--- config.mk ---
export PLATFORM = asap7
export DESIGN_NAME = ins_fetch_queue
export DESIGN_NICKNAME = d
export VERILOG_FILES = /design/src/rtl/ins_fetch_queue.sv
export SDC_FILE = /design/constraint.sdc
export NUM_CORES = 1
export LEC_CHECK = 0
export ABC_AREA = 1
export BUFFER_PORTS_ARGS = -buffer_cell BUFx2_ASAP7_75t_R
export CORE_MARGIN = 2.5
export CORE_UTILIZATION = 52
export CORNER = WC
export CTS_BUF_LIST = BUFx16f_ASAP7_75t_R
export DETAILED_ROUTE_END_ITERATION = 10
export PLACE_DENSITY = 0.76
export RECOVER_POWER = 50
export SLEW_MARGIN = 40
export SYNTH_ARGS = -nofsm -noshare
export SYNTH_HDL_FRONTEND = slang
export SYNTH_SLANG_ARGS = --single-unit
--- constraint.sdc ---
# times in ps, capacitances in fF
create_clock -name clk_i -period 590 [get_ports clk_i]
set_input_delay 29.5 -clock clk_i [delete_from_list [all_inputs] [get_ports clk_i]]
set_output_delay 29.5 -clock clk_i [all_outputs]
set_load 1 [all_outputs]
--- src/rtl/ins_fetch_queue.sv ---
`default_nettype none
// ============================================================================
// Module   : ins_fetch_queue
// Purpose  : Instruction prefetch unit. Issues word-aligned requests to the
//            instruction memory and buffers returned words, together with
//            their fetch addresses, in a small FIFO feeding decode. Branch
//            redirects flush the FIFO. A request that is in flight during a
//            redirect is still completed on the bus, but its data is dropped.
// Ports    : clk_i          - clock, rising edge
//            reset_i        - synchronous active-high reset
//            redirect_i     - flush and refetch from redirect_pc_i
//            redirect_pc_i  - new fetch address (bits [1:0] ignored)
//            imem_req_o     - memory request, held until imem_ack_i
//            imem_addr_o    - request address, stable while imem_req_o = 1
//            imem_ack_i     - imem_data_i is valid for the current request
//            imem_data_i    - returned instruction word
//            ins_valid_o    - queue head is valid
//            ins_out_o      - head instruction (0 when not valid)
//            ins_pc_o       - head fetch address (0 when not valid)
//            ins_ready_i    - decode consumes the head this cycle
//            queue_count_o  - number of valid queue entries
// Revision : 1.0 - initial release
// ============================================================================
module ins_fetch_queue #(
    parameter int          DEPTH    = 4,
    parameter logic [31:0] RESET_PC = 32'h0000_0000
) (
    input  logic                       clk_i,
    input  logic                       reset_i,
    input  logic                       redirect_i,
    input  logic [31:0]                redirect_pc_i,
    output logic                       imem_req_o,
    output logic [31:0]                imem_addr_o,
    input  logic                       imem_ack_i,
    input  logic [31:0]                imem_data_i,
    output logic                       ins_valid_o,
    output logic [31:0]                ins_out_o,
    output logic [31:0]                ins_pc_o,
    input  logic                       ins_ready_i,
    output logic [$clog2(DEPTH):0]     queue_count_o
);

    localparam int AW = $clog2(DEPTH);
    localparam int CW = AW + 1;

    localparam logic [1:0] S_IDLE    = 2'd0;   // nothing outstanding
    localparam logic [1:0] S_WAIT    = 2'd1;   // outstanding, data kept
    localparam logic [1:0] S_DISCARD = 2'd2;   // outstanding, data dropped

    logic [1:0]    state_q, state_d;
    logic [31:0]   fetch_pc_q, fetch_pc_d;
    logic [31:0]   imem_addr_q, imem_addr_d;
    logic [CW-1:0] count_q, count_d;
    logic [AW-1:0] rd_ptr_q, rd_ptr_d;
    logic [AW-1:0] wr_ptr_q, wr_ptr_d;

    logic [31:0]   data_q [DEPTH];
    logic [31:0]   pc_q   [DEPTH];

    logic          w_push;
    logic          w_pop;
    logic [CW-1:0] w_count_after;
    logic          w_room_after;

    // Redirect wins over both queue operations.
    assign w_push        = (state_q == S_WAIT) && imem_ack_i && !redirect_i;
    assign w_pop         = (count_q != '0) && ins_ready_i && !redirect_i;
    // Never overflows: a slot is reserved when the request is issued.
    assign w_count_after = count_q + CW'(w_push) - CW'(w_pop);
    assign w_room_after  = (w_count_after < CW'(DEPTH));

    // ------------------------------------------------------------------
    // State register and datapath registers
    // ------------------------------------------------------------------
    always_ff @(posedge clk_i) begin
        if (reset_i) begin
            state_q     <= S_IDLE;
            fetch_pc_q  <= RESET_PC;
            imem_addr_q <= '0;
            count_q     <= '0;
            rd_ptr_q    <= '0;
            wr_ptr_q    <= '0;
        end else begin
            state_q     <= state_d;
            fetch_pc_q  <= fetch_pc_d;
            imem_addr_q <= imem_addr_d;
            count_q     <= count_d;
            rd_ptr_q    <= rd_ptr_d;
            wr_ptr_q    <= wr_ptr_d;
        end
    end

    // Queue storage carries no reset; validity is tracked by count_q.
    always_ff @(posedge clk_i) begin
        if (!reset_i && w_push) begin
            data_q[wr_ptr_q] <= imem_data_i;
            pc_q[wr_ptr_q]   <= imem_addr_q;
        end
    end

    // ------------------------------------------------------------------
    // Next-state logic
    // ------------------------------------------------------------------
    always_comb begin
        state_d = state_q;
        case (state_q)
            S_IDLE: begin
                if (!redirect_i && (count_q < CW'(DEPTH))) begin
                    state_d = S_WAIT;
                end
            end
            S_WAIT: begin
                if (imem_ack_i) begin
                    // Back-to-back issue only for a kept word with room left.
                    state_d = (w_push && w_room_after) ? S_WAIT : S_IDLE;
                end else if (redirect_i) begin
                    state_d = S_DISCARD;
                end
            end
            S_DISCARD: begin
                if (imem_ack_i) begin
                    state_d = S_IDLE;
                end
            end
            default: state_d = S_IDLE;
        endcase
    end

    // Datapath next values
    always_comb begin
        fetch_pc_d  = fetch_pc_q;
        imem_addr_d = imem_addr_q;
        count_d     = w_count_after;
        rd_ptr_d    = w_pop  ? rd_ptr_q + AW'(1) : rd_ptr_q;
        wr_ptr_d    = w_push ? wr_ptr_q + AW'(1) : wr_ptr_q;

        if (redirect_i) begin
            fetch_pc_d = redirect_pc_i & 32'hFFFF_FFFC;
            count_d    = '0;
            rd_ptr_d   = '0;
            wr_ptr_d   = '0;
        end else if (w_push) begin
            fetch_pc_d = imem_addr_q + 32'd4;
        end

        // The address only moves when a new request starts; it is frozen
        // for the whole handshake, including the discard case.
        if ((state_q == S_IDLE) && (state_d == S_WAIT)) begin
            imem_addr_d = fetch_pc_q;
        end else if (w_push && (state_d == S_WAIT)) begin
            imem_addr_d = imem_addr_q + 32'd4;
        end
    end

    // ------------------------------------------------------------------
    // Outputs (all derived from registers only)
    // ------------------------------------------------------------------
    always_comb begin
        imem_req_o    = (state_q == S_WAIT) || (state_q == S_DISCARD);
        imem_addr_o   = imem_addr_q;
        ins_valid_o   = (count_q != '0);
        ins_out_o     = ins_valid_o ? data_q[rd_ptr_q] : 32'd0;
        ins_pc_o      = ins_valid_o ? pc_q[rd_ptr_q]   : 32'd0;
        queue_count_o = count_q;
    end

endmodule
`default_nettype wire

# Yosys cells after proc, flatten, opt, wreduce, memory -nomap -nowiden
# Memories as Yosys holds them, arrays and structs flattened. A register that Yosys moved wholly into a read port is not among the register bits.
# Cells that the tools add are included.
classes:
  n_addsub: 5
  magnitude_cmp: 2
  n_eq_ne: 3
  n_mux: 18
  reduce_logical: 17
ops:
  columns: ["operator", "count"]
  rows:
  - ["32-bit 2-to-1 mux", 6]
  - ["32-bit by 3-bit adder with 32-bit output (second input constant)", 1]
  - ["2-bit 2-to-1 mux", 8]
  - ["1-bit logical AND", 9]
  - ["3-bit less-than comparator (second input constant)", 2]
  - ["2-bit one-hot mux with 3 select lines", 1]
  - ["2-bit by 1-bit adder with 2-bit output (second input constant)", 2]
  - ["2-bit by 1-bit equality test with 1-bit output (second input constant)", 2]
  - ["2-bit nonzero test", 2]
  - ["3-bit by 1-bit adder with 3-bit output", 1]
  - ["1-bit 2-to-1 mux", 3]
  - ["3-bit nonzero test", 1]
  - ["3-bit by 1-bit subtractor with 3-bit output", 1]
  - ["2-bit equality test (second input constant)", 1]
  - ["1-bit logical NOT", 2]
  - ["2-bit logical NOT", 1]
  - ["2-bit OR reduction", 1]
  - ["1-bit logical OR", 1]
totals:
  reg_bits: 73
  ram_bits: 256
  input_bits: 69
  out_inout_bits: 101
  wordCells: 54
  mem_count: 2
mem_list:
  columns: ["name", "words", "word_bits", "read_ports", "rd_ports_with_merged_regs", "wr", "line", "rtl"]
  rows:
  - ["data_q", 4, 32, 1, 1, 1, "57", "logic [31:0] data_q [DEPTH];"]
  - ["pc_q", 4, 32, 1, 1, 1, "58", "logic [31:0] pc_q [DEPTH];"]

# Depth between registers and ports, before layout
# Gate-level depths: netlist of the first run.
logic_depth:
  depth_word: 14
  depth_mapped: 14
  mapped_depth_nobuf: 13

# Worst setup path before layout of the first run
# Ideal clock, no wire load.
synth_path:
  path_kind: "register to register"
  start: "register state_q[0]"
  end: "register imem_addr_q[24] (netlist: imem_addr_o[24])"
  setup_ps: 29.9
  arrival_ps: 543.8
  required_ps: 560.1
  setup_slack_ps: 16.4
  stages_incl_launch_ff: 15
  path_buffers: 2
  synth_period_minus_slack_ps: 573.6
  cell_sequence: "DFFHQNx1 INVx2 NAND2x2 NOR2x2 NAND2x2 NOR2x1 NOR2x1 NOR2x1 FAx1 XOR2x2 NOR2x2 BUFx4f BUFx6f OAI21x1 AOI21x1"
synth_between:
  elab_chain_len: 13
  elab_cells_between_ends: 20
  classes_between: "add/sub (2); order compare (1); eq/ne (3); mux (7); reduce/logical (7)"
synth_lines:
  columns: ["item", "line", "rtl"]
  rows:
  - ["start: declaration", "50", "logic [1:0] state_q, state_d;"]
  - ["start signal: assignment", "84", "state_q <= state_d;"]
  - ["2-bit by 1-bit equality test with 1-bit output", "66, 106", null]
  - ["1-bit logical AND (2 in a row)", "66", "assign w_push = (state_q == S_WAIT) && imem_ack_i && !redirect_i;"]
  - ["3-bit by 1-bit adder with 3-bit output", "69", "assign w_count_after = count_q + CW'(w_push) - CW'(w_pop);"]
  - ["3-bit by 1-bit subtractor with 3-bit output", "69", null]
  - ["3-bit less-than comparator", "70", "assign w_room_after = (w_count_after < CW'(DEPTH));"]
  - ["1-bit logical AND", "115", "state_d = (w_push && w_room_after) ? S_WAIT : S_IDLE;"]
  - ["1-bit 2-to-1 mux", "115", null]
  - ["2-bit 2-to-1 mux", "113", "if (imem_ack_i) begin"]
  - ["2-bit one-hot mux with 3 select lines", "106", "case (state_q)"]
  - ["2-bit by 1-bit equality test with 1-bit output", "148, 150", null]
  - ["1-bit logical AND (on tied branches)", "148, 150", null]
  - ["32-bit 2-to-1 mux / 2-bit nonzero test (equally long branches)", null, null]
  - ["end signal: assignment", "86", "imem_addr_q <= imem_addr_d;"]
  - ["end: declaration", "52", "logic [31:0] imem_addr_q, imem_addr_d;"]
# Parallel ways exist; a longest one is shown, timed or not.
# A chain may end at the register's enable or synchronous reset.

# Final worst setup path of the first run
layout_path:
  start: "register state_q[0]"
  end: "memory data_q[1][2]"
layout_between:
  elab_chain_len: 6
layout_lines:
  columns: ["item", "line", "rtl"]
  rows:
  - ["2-bit by 1-bit equality test with 1-bit output", "66", null]
  - ["1-bit logical AND (2 in a row)", "66", null]
  - ["1-bit logical AND", "95", "if (!reset_i && w_push) begin"]
  - ["1-bit 2-to-1 mux", "95", null]
  - ["1-bit 2-to-1 mux (not written as such)", "96", "data_q[wr_ptr_q] <= imem_data_i;"]
  - ["end: declaration", "57", null]
# Every way passes these cells.

==> flow_metrics.py, run 1 <==
metrics = {
    "routing": {
        "m4_length_um": 521,
        "wl_m3_mm": 2.38,
        "drt-pass1-iter-count": 4,
        "vias_per_cell": 7.39,
        "detail_route.wl_per_cell_um": 2.29,
        "initialDrtViolationCount": 355,
        "drc": 0,
        "drt-m2-wl_mm": 1.97,
        "finalWirelength_mm": 5.00,
        "num_vias": 16100,
        "ant_nets": 0,
    },
    "run_status": {
        "outcome": "finished clean",
    },
    "setup_path": {
        "cp_slowest_cell": "AND3x4",
        "r2r_end": "data_q[1][2]",
        "rr_worst_depth": 9,
        "crit_chain": "INVx2, NAND2x2, NOR2x2, BUFx2, AND2x2, AND3x4, BUFx2, NOR2x1, AO21x1",
        "end_kind": "flop",
        "cp_max_fo": 29,
        "worstPathArrival_ps": 656,
        "cp.required_ps": 680,
        "path_class": "reg -> reg",
        "cpLargestDelayFamily": "simple AND/OR/NAND/NOR gates",
        "critPathLaunchType": "flop",
        "crit_path_frequent_cell": "BUFx2",
        "crit_buf_inv": 3,
        "worstReg2RegStart": "state_q[0]",
        "r2r_setup_slack_ps": 24,
        "slowest_delay_ps": 102,
    },
    "clock_tree": {
        "cts_tree": "built",
        "h-tree-depth": 1,
        "clk-insertion-delay-late_ps": 102,
        "cts_buffers": 20,
        "cts_buffer_depth": 3,
        "cts.sinks": 331,
        "clkTransAtPathRegs_ps": 22,
        "cts-root-buf": "BUFx16f",
    },
    "floorplan": {
        "rows": 77,
        "pin_count": 170,
        "initial_core_util": 0.533,
        "fp.dieW_um": 26.2,
        "die_h_um": 26.2,
        "core_area_um2": 440,
        "dieArea_um2": 688,
    },
    "global_routing": {
        "grt.total_usage": 0.0837,
        "grt_pass1_vias": 14900,
        "grt_max_degree": 65,
        "grt_first_pass_wirelength_mm": 7.80,
        "grt_overflow": 0,
    },
    "final_layout": {
        "drive_above_1_share": 0.238,
        "multi_input_area_um2": 118,
        "final_nets": 2087,
        "final_cells": 2182,
        "area_delta_synth_final_pct": 10.4,
        "antennaDiodeCount": 0,
        "layout.area.seq_um2": 96.6,
        "fillers": 2223,
    },
    "sta": {
        "period_share": 0.959,
        "worst_slew_pin_slew_ps": 229,
        "max_freq_ghz": 1.77,
        "finalHoldViolCount": 0,
        "setup_ws_ps": 24.1,
        "clock_skew_ps": 10.5,
        "rsz0062_at_grt": "false",
        "relSlewSlack": 0.285,
        "fin_tns_setup_ps": 0,
        "fin_crit_ps": 566,
        "finalMaxSlewViolations": 0,
        "setup_viol": 0,
    },
    "logic_synthesis": {
        "yosysSeqAreaShare": 0.412,
        "syn_inst": 1777,
        "syn_area_per_cell_um2": 0.132,
        "synth_nets": 1847,
        "syn-cell-area_um2": 234,
        "synth.distinct_cells": 31,
        "yosysTopAreaCell": "DFFHQNx1",
        "yosysWarnings": 1,
        "synth_area_leaders": "DFFHQNx1 41%, AO21x1 19%, NOR2x1 12%, AOI21x1 6.8%, BUFx12f 3.1%",
        "synth_top_area_frac": 0.412,
        "ys_ff_latch": 331,
    },
    "placed_design": {
        "place_inst": 2021,
        "port_buffers": 167,
        "hpwlAfterDp_mm": 3.47,
        "place_congestion": 0.538,
        "preCtsSetupSlack_ps": 30.2,
    },
    "power": {
        "powerDensity_nw_per_um2": 4710,
        "ir_worst_vdd_uv": 2480,
        "p_leak_nw": 3340,
    },
    "worst_hold_path": {
        "hp-class": "in -> reg",
        "worstHoldEndpoint": "fetch_pc_q[14]",
        "worstHoldStart": "redirect_pc_i[14]",
        "worstHoldPathCells": 5,
    },
    "job": {
        "drv_cap": 0,
    },
}
==> cells in the final DEF (no fill, tap or decap), types with 4 or more instances in the layout <==
cell type  netlist  final
AO21x1         504    504
DFFHQNx1       331    329
BUFx2           66    313
NOR2x1         310    312
AOI21x1        136    136
INVx1           93     95
NAND2x1         77     77
AND2x2          35     36
AOI22x1         26     26
BUFx16f          0     25
OAI21x1         23     23
AO21x2          20     20
XOR2x2          19     19
BUFx3           30     14
NAND3x1         13     13
OA21x2          13     13
BUFx6f           5     11
AO22x1           9      9
INVx3            0      7
OAI22x1          7      7
NOR3x1           5      5
AND3x1           4      4
INVx2            2      4
AND3x4           4      4
BUFx5            0      4
==> flip-flops by register name (all words and copies together) (netlist names), named ones only <==
| name | count |
|---|---|
| data_q | 128 |
| pc_q | 128 |
| fetch_pc_q | 32 |
| imem_addr_o | 32 |
| queue_count_o | 3 |
| rd_ptr_q | 2 |
| state_q | 2 |
| wr_ptr_q | 2 |
==> per-layer routing <==
layer | global-route usage | part of all wire
M6 | 0 | 0
M4 | 0.0233 | 0.10
M2 | 0.198 | 0.39
M3 | 0.169 | 0.48
M7 | 0 | 0
M5 | 0.0148 | 0.025
==> worst max path at each step <==
stage                      end  cells past startpoint        startpoint
2_1_floorplan  imem_addr_o[24]                     14        state_q[0]
3_3_place_gp   imem_addr_o[25]                     13        state_q[1]
3_5_place_dp   imem_addr_o[22]                     13        state_q[1]
4_1_cts           ins_pc_o[13]                      5  queue_count_o[0]
5_1_grt        imem_addr_o[26]                     14        state_q[0]
6_report          data_q[1][2]                      9        state_q[0]
==> tightest hold or removal path, cell delays in order <==
cell	delay (ps)
BUFx2	23
BUFx2	26
BUFx2	27
AOI22x1	14
AOI21x1	14
==> Yosys cell counts, drive strengths merged <==
cell type and n:
FA 1, INV 95, OAI22 7, AND3 8
XOR2 19, AO21 524, AOI22 26, OAI21 23
AND4 2, NAND2 79, DFFHQN 331, BUF 132
OR4 1, AOI21 136, AO22 9, AND2 36
NOR2 315, NOR3 5, OA21 13, OR3 2
NAND3 13
==> where the power goes <==
part           total [mW]  switching [mW]  leakage (nW)  internal, mW
sequential          0.634          0.0308          1050         0.602
combinational       0.211          0.0876          2140         0.121
clock               0.375           0.179           158         0.196
==> final cells by class <==
class / count / share of cell area
multi-input cells: 1219 / 0.455
flip-flops and latches: 331 / 0.373
repair buffers: 350 / 0.110
clock buffers: 21 / 0.0260
well taps: 154 / 0.0173
inverters: 95 / 0.0164
clock inverters: 12 / 0.00287
==> metrics by stage <==
| stage | power, mW | hold slack [ps] | area, um2 | util |
|---|---|---|---|---|
| final | 1.22 | 12.1 | 259 | 0.588 |
| after global routing | 1.25 | 9.23 | 259 | 0.588 |
| after CTS | 1.22 | 6.13 | 259 | 0.588 |
| after detailed placement | 0.850 | 65.8 | 242 | 0.550 |
| after global placement | 0.846 | 65.6 | 241 | 0.547 |
| after floorplan | 0.821 | 37.2 | 234 | - |
==> cells by family (layout without fill, tap and decap cells) <==
kind of cell,Yosys count,in the layout,share of synthesized area
fa+ha+maj,1,1,0.000871
xor+xnor,19,19,0.0130
compound gates,738,738,0.307
buf+inv,227,478,0.0855
simple gates,461,461,0.182
flops,331,331,0.412
==> timing repair <==
item | in CTS | in global routing
endpoints found under the setup margin | 30 | 6
pin swaps | 0 | 0
endpoints found under the hold margin | 168 | 0
hold buffers | 123 | 0
setup buffers | 0 | 1
resized for setup | 3 | 0
Note: power is estimated with default switching activity, not from simulation.
==> run 2, diff against run 1 <==
PLACE_DENSITY = 0.73   (was 0.76)
clock period = 580 ps   (was 590 ps; I/O delays follow)
==> run 2 against run 1 <==
Compared with the run above:
- clock-buffer cell count grew 2
- clock power grew 12%
- critical path depth shrank 2
- non-clock buffer count shrank 4
- first-iteration DRC count shrank 6.8%
- clock skew shrank 0.12 ps
- global-route usage is essentially flat
==> flow_metrics.py, run 2 (synthesis gave the netlist of run 1 again) <==
metrics = {
    "sta": {
        "setup_viol": 0,
        "relSlewSlack": 0.264,
        "period_share": 0.962,
        "finalMaxSlewViolations": 0,
        "clock_skew_ps": 10.3,
        "worst_slew_pin_slew_ps": 235,
        "max_freq_ghz": 1.79,
        "fin_crit_ps": 558,
        "rsz0062_at_grt": "false",
        "finalHoldViolCount": 0,
        "holdWs_ps": 7.88,
        "fin_tns_setup_ps": 0,
    },
    "clock_tree": {
        "postCtsSetupBuffers": 0,
        "cts_buffers": 20,
        "h-tree-depth": 1,
        "clk-insertion-delay-late_ps": 102,
        "cts-root-buf": "BUFx16f",
        "cts_tree": "built",
        "clkTransAtPathRegs_ps": 23,
        "cts.sinks": 331,
        "cts_buffer_depth": 3,
    },
    "final_layout": {
        "fillers": 2301,
        "fin_area_um2": 261,
        "final_common_cell": "AO21x1",
        "antennaDiodeCount": 0,
        "area_delta_synth_final_pct": 11.2,
        "final_nets": 2083,
        "multi_input_area_um2": 118,
        "drive_above_1_share": 0.238,
        "reg.largest.list": "data_q x128, pc_q x128",
        "layout_common_cells": "504 x AO21x1, 329 x DFFHQNx1, 312 x NOR2x1",
        "layout.area.seq_um2": 96.6,
    },
    "power": {
        "ir_worst_vdd_uv": 3550,
        "swShare": 0.249,
        "p_leak_nw": 3380,
        "combPwrFrac": 0.169,
        "clkPwrFrac": 0.329,
        "internal-power_mw": 0.959,
        "pwr-share-seq": 0.503,
        "switchingPower_mw": 0.319,
        "powerDensity_nw_per_um2": 4910,
        "finalPower_mw": 1.28,
    },
    "run_status": {
        "outcome": "finished clean",
    },
    "routing": {
        "drt-m2-wl_mm": 2.03,
        "finalWirelength_mm": 5.01,
        "wl_m3_mm": 2.30,
        "initialDrtViolationCount": 331,
        "m4_length_um": 549,
        "drc": 0,
        "num_vias": 15900,
        "ant_nets": 0,
        "detail_route.wl_per_cell_um": 2.30,
        "vias_per_cell": 7.30,
        "drt-pass1-iter-count": 4,
    },
    "setup_path": {
        "cp.required_ps": 551,
        "worstPathArrival_ps": 529,
        "critPathLaunchType": "flop",
        "path_class": "reg -> out",
        "end_kind": "output pin",
        "cp_max_fo": 28,
    },
    "floorplan": {
        "initial_core_util": 0.533,
        "rows": 77,
        "fp.dieW_um": 26.2,
        "die_h_um": 26.2,
        "pin_count": 170,
        "core_area_um2": 440,
        "dieArea_um2": 688,
    },
    "worst_hold_path": {
        "hp-class": "in -> reg",
    },
    "placed_design": {
        "port_buffers": 167,
        "hpwlAfterDp_mm": 3.49,
        "place_congestion": 0.553,
        "placed_area_um2": 242,
    },
    "global_routing": {
        "grt_overflow": 0,
        "grt_max_degree": 72,
        "grt.total_usage": 0.0839,
        "grt_pass1_vias": 14600,
        "grt_first_pass_wirelength_mm": 7.79,
    },
    "job": {
        "drv_cap": 0,
    },
}
[run 2: changes by cell type in the layout (fill, tap and decap cells not counted), sizes merged]
cell     delta
BUF         -2
CKINVDC     +2
INV         -1
[run 2: per-layer routing]
layer | part of all wire | up-vias | global-route usage
M1 | - | 6400 | -
M4 | 0.11 | 125 | 0.0238
M2 | 0.41 | 8596 | 0.207
M7 | 0 | - | 0
M6 | 0 | 0 | 0
M5 | 0.027 | 0 | 0.0151
M3 | 0.46 | 809 | 0.162
[run 2: critical path, stage by stage, from the launching register on]
cell and delay (ps):
DFFHQNx3 119, BUFx4 72, BUFx6f 46, BUFx12f 41, AO21x1 37, AO21x1 37, AOI21x1 23, BUFx2 34
[run 2: through the flow]
stage,setup WS [ps],std cells,utilization
after floorplan,6.35,1777,-
after global placement,24.1,2013,0.547
after detailed placement,16.0,2018,0.550
after CTS,7.96,2177,0.591
after global routing,1.72,2181,0.592
final,22.2,2181,0.592
[run 2: power groups by stage]
stage,combinational [mW],sequential (mW),clock [mW]
3_3_place_gp,0.201,0.661,0
2_1_floorplan,0.177,0.658,0
5_1_grt,0.227,0.647,0.439
6_report,0.216,0.644,0.421
4_1_cts,0.216,0.645,0.424
3_5_place_dp,0.204,0.662,0
[run 2: path summary, 6_finish.rpt]
path	start	end	slack [ps]	cells past startpoint
worst max-delay path	flop	ins_pc_o[19]	22	7
worst min-delay path	redirect_pc_i[26]	fetch_pc_q[26]	8	5
worst max register to register	state_q[0]	data_q[1][0]	23	9
worst min register to register	fetch_pc_q[1]	fetch_pc_q[1]	79	1
[run 2: what timing repair did]
action	4_1_cts	5_1_grt
hold buffers	123	0
endpoints found under the hold margin	166	0
gates resized for setup	0	6
endpoints found under the setup margin	0	27
[run 2: layout make-up]
class	count	share of cell area
Multi-Input combinational cell	1219	0.451
Sequential cell	331	0.370
Timing Repair Buffer	346	0.110
Clock buffer	23	0.0283
Tap cell	154	0.0172
Inverter	95	0.0163
Clock inverter	13	0.00598
==> run 3, diff against run 2 <==
HOLD_SLACK_MARGIN = 15.0   (was unset)
==> run 3 against run 2 <==
Compared with the run above:
- critical endpoint is now data_q[2][11]
- critical path type is now reg -> reg
- core utilization increased by 0.59 points
- clock skew decreased by 0.21 ps
- routed wire length increased by 0.86%
- non-clock buffer count increased by 34
- highest routed layer unchanged
- cell count increased by 1.6%
- total power increased by 0.26%
- global-route usage increased by 0.061 points
- sequential power about the same
==> flow_metrics.py, run 3 (synthesis gave the netlist of run 1 again) <==
metrics = {
    "clock_tree": {
        "clkTransAtPathRegs_ps": 23,
        "h-tree-depth": 1,
        "cts-root-buf": "BUFx16f",
        "cts_buffers": 20,
        "cts.sinks": 331,
        "cts_buffer_depth": 3,
        "cts_tree": "built",
        "postCtsSetupBuffers": 0,
        "clk-insertion-delay-late_ps": 102,
    },
    "routing": {
        "num_vias": 16200,
        "drt-m2-wl_mm": 2.04,
        "ant_nets": 0,
        "wl_m3_mm": 2.33,
        "finalWirelength_mm": 5.06,
        "drt-pass1-iter-count": 4,
        "detail_route.wl_per_cell_um": 2.28,
        "initialDrtViolationCount": 298,
        "m4_length_um": 549,
        "vias_per_cell": 7.30,
        "drc": 0,
    },
    "sta": {
        "clock_skew_ps": 10.1,
        "max_freq_ghz": 1.79,
        "relSlewSlack": 0.253,
        "finalHoldViolCount": 0,
        "setup_viol": 0,
        "finalMaxSlewViolations": 0,
        "worst_slew_pin_slew_ps": 239,
        "period_share": 0.962,
        "fin_tns_setup_ps": 0,
        "holdWs_ps": 15.9,
        "fin_crit_ps": 558,
        "rsz0062_at_grt": "false",
    },
    "power": {
        "clkPwrFrac": 0.328,
        "pwr-share-seq": 0.502,
        "combPwrFrac": 0.171,
        "internal-power_mw": 0.961,
        "ir_worst_vdd_uv": 3550,
        "powerDensity_nw_per_um2": 4880,
        "switchingPower_mw": 0.320,
        "swShare": 0.249,
        "p_leak_nw": 3430,
    },
    "setup_path": {
        "end_kind": "flop",
        "path_class": "reg -> reg",
        "worstPathArrival_ps": 650,
        "cp_max_fo": 26,
        "critPathLaunchType": "flop",
        "cp.required_ps": 672,
    },
    "placed_design": {
        "placed_area_um2": 242,
        "port_buffers": 167,
        "place_congestion": 0.553,
        "hpwlAfterDp_mm": 3.49,
    },
    "final_layout": {
        "layout_common_cells": "504 x AO21x1, 339 x BUFx2, 329 x DFFHQNx1",
        "final_nets": 2117,
        "drive_above_1_share": 0.251,
        "antennaDiodeCount": 0,
        "final_core_util": 0.598,
        "final_common_cell": "AO21x1",
        "fin_area_um2": 263,
        "fillers": 2295,
        "area_delta_synth_final_pct": 12.3,
        "reg.largest.list": "data_q x128, pc_q x128",
    },
    "floorplan": {
        "fp.dieW_um": 26.2,
        "rows": 77,
        "core_area_um2": 440,
        "dieArea_um2": 688,
        "die_h_um": 26.2,
        "pin_count": 170,
        "initial_core_util": 0.533,
    },
    "job": {
        "drv_cap": 0,
    },
    "global_routing": {
        "grt_pass1_vias": 14700,
        "grt_first_pass_wirelength_mm": 7.84,
        "grt_overflow": 0,
        "grt.total_usage": 0.0845,
        "grt_max_degree": 72,
    },
    "worst_hold_path": {
        "hp-class": "in -> reg",
    },
    "run_status": {
        "outcome": "finished clean",
    },
}
## run 3: worst paths after layout
path / start / to / slack [ps] / cells after the start
min: imem_data_i[26] / data_q[1][26] / 16 / 4
min reg2reg: fetch_pc_q[1] / fetch_pc_q[1] / 79 / 1
max reg2reg: state_q[0] / data_q[2][11] / 22 / 9
max: state_q[0] / data_q[2][11] / 22 / 9
## run 3: power by group through the flow
stage / clock, mW / combinational [mW] / sequential (mW)
after floorplan: 0 / 0.177 / 0.658
after global placement: 0 / 0.201 / 0.661
after detailed placement: 0 / 0.204 / 0.662
after CTS: 0.424 / 0.220 / 0.645
after global routing: 0.439 / 0.231 / 0.647
final: 0.421 / 0.219 / 0.644
## run 3: through the flow
step / total power, mW / setup WS, ps / cells
6_report: 1.28 / 21.8 / 2215
4_1_cts: 1.29 / 7.96 / 2211
3_5_place_dp: 0.866 / 16.0 / 2018
5_1_grt: 1.32 / 3.00 / 2215
3_3_place_gp: 0.863 / 24.1 / 2013
2_1_floorplan: 0.835 / 6.35 / 1777
## run 3: per-layer routing
| metal | part of all wire | track usage | vias to the layer above |
|---|---|---|---|
| M6 | 0 | 0 | 0 |
| M7 | 0 | 0 | - |
| M2 | 0.40 | 0.208 | 8743 |
| M3 | 0.46 | 0.163 | 840 |
| M4 | 0.11 | 0.0241 | 125 |
| M1 | - | - | 6468 |
| M5 | 0.027 | 0.0154 | 0 |
## run 3: cell type report
cell class	count	area, um2	area share
inverter	95	4.26	0.0162
clock buffer	23	7.38	0.0280
timing repair buffer	380	31.4	0.119
tap	154	4.49	0.0171
multi-input combinational	1219	118	0.447
sequential	331	96.6	0.367
clock inverter	13	1.56	0.00593
## run 3: critical path, stage by stage (launching register included)
cell	delay, ps
DFFHQNx1	86
INVx2	27
NAND2x2	21
NOR2x2	26
BUFx2	45
AND2x4	53
AND3x2	140
BUFx6f	77
NOR2x1	22
AO21x2	39
## run 3: repair_timing
item | in CTS | in global routing
endpoints found under the setup margin | 0 | 27
gates resized for setup | 0 | 6
hold endpoints to repair | 180 | 0
hold buffers | 157 | 0
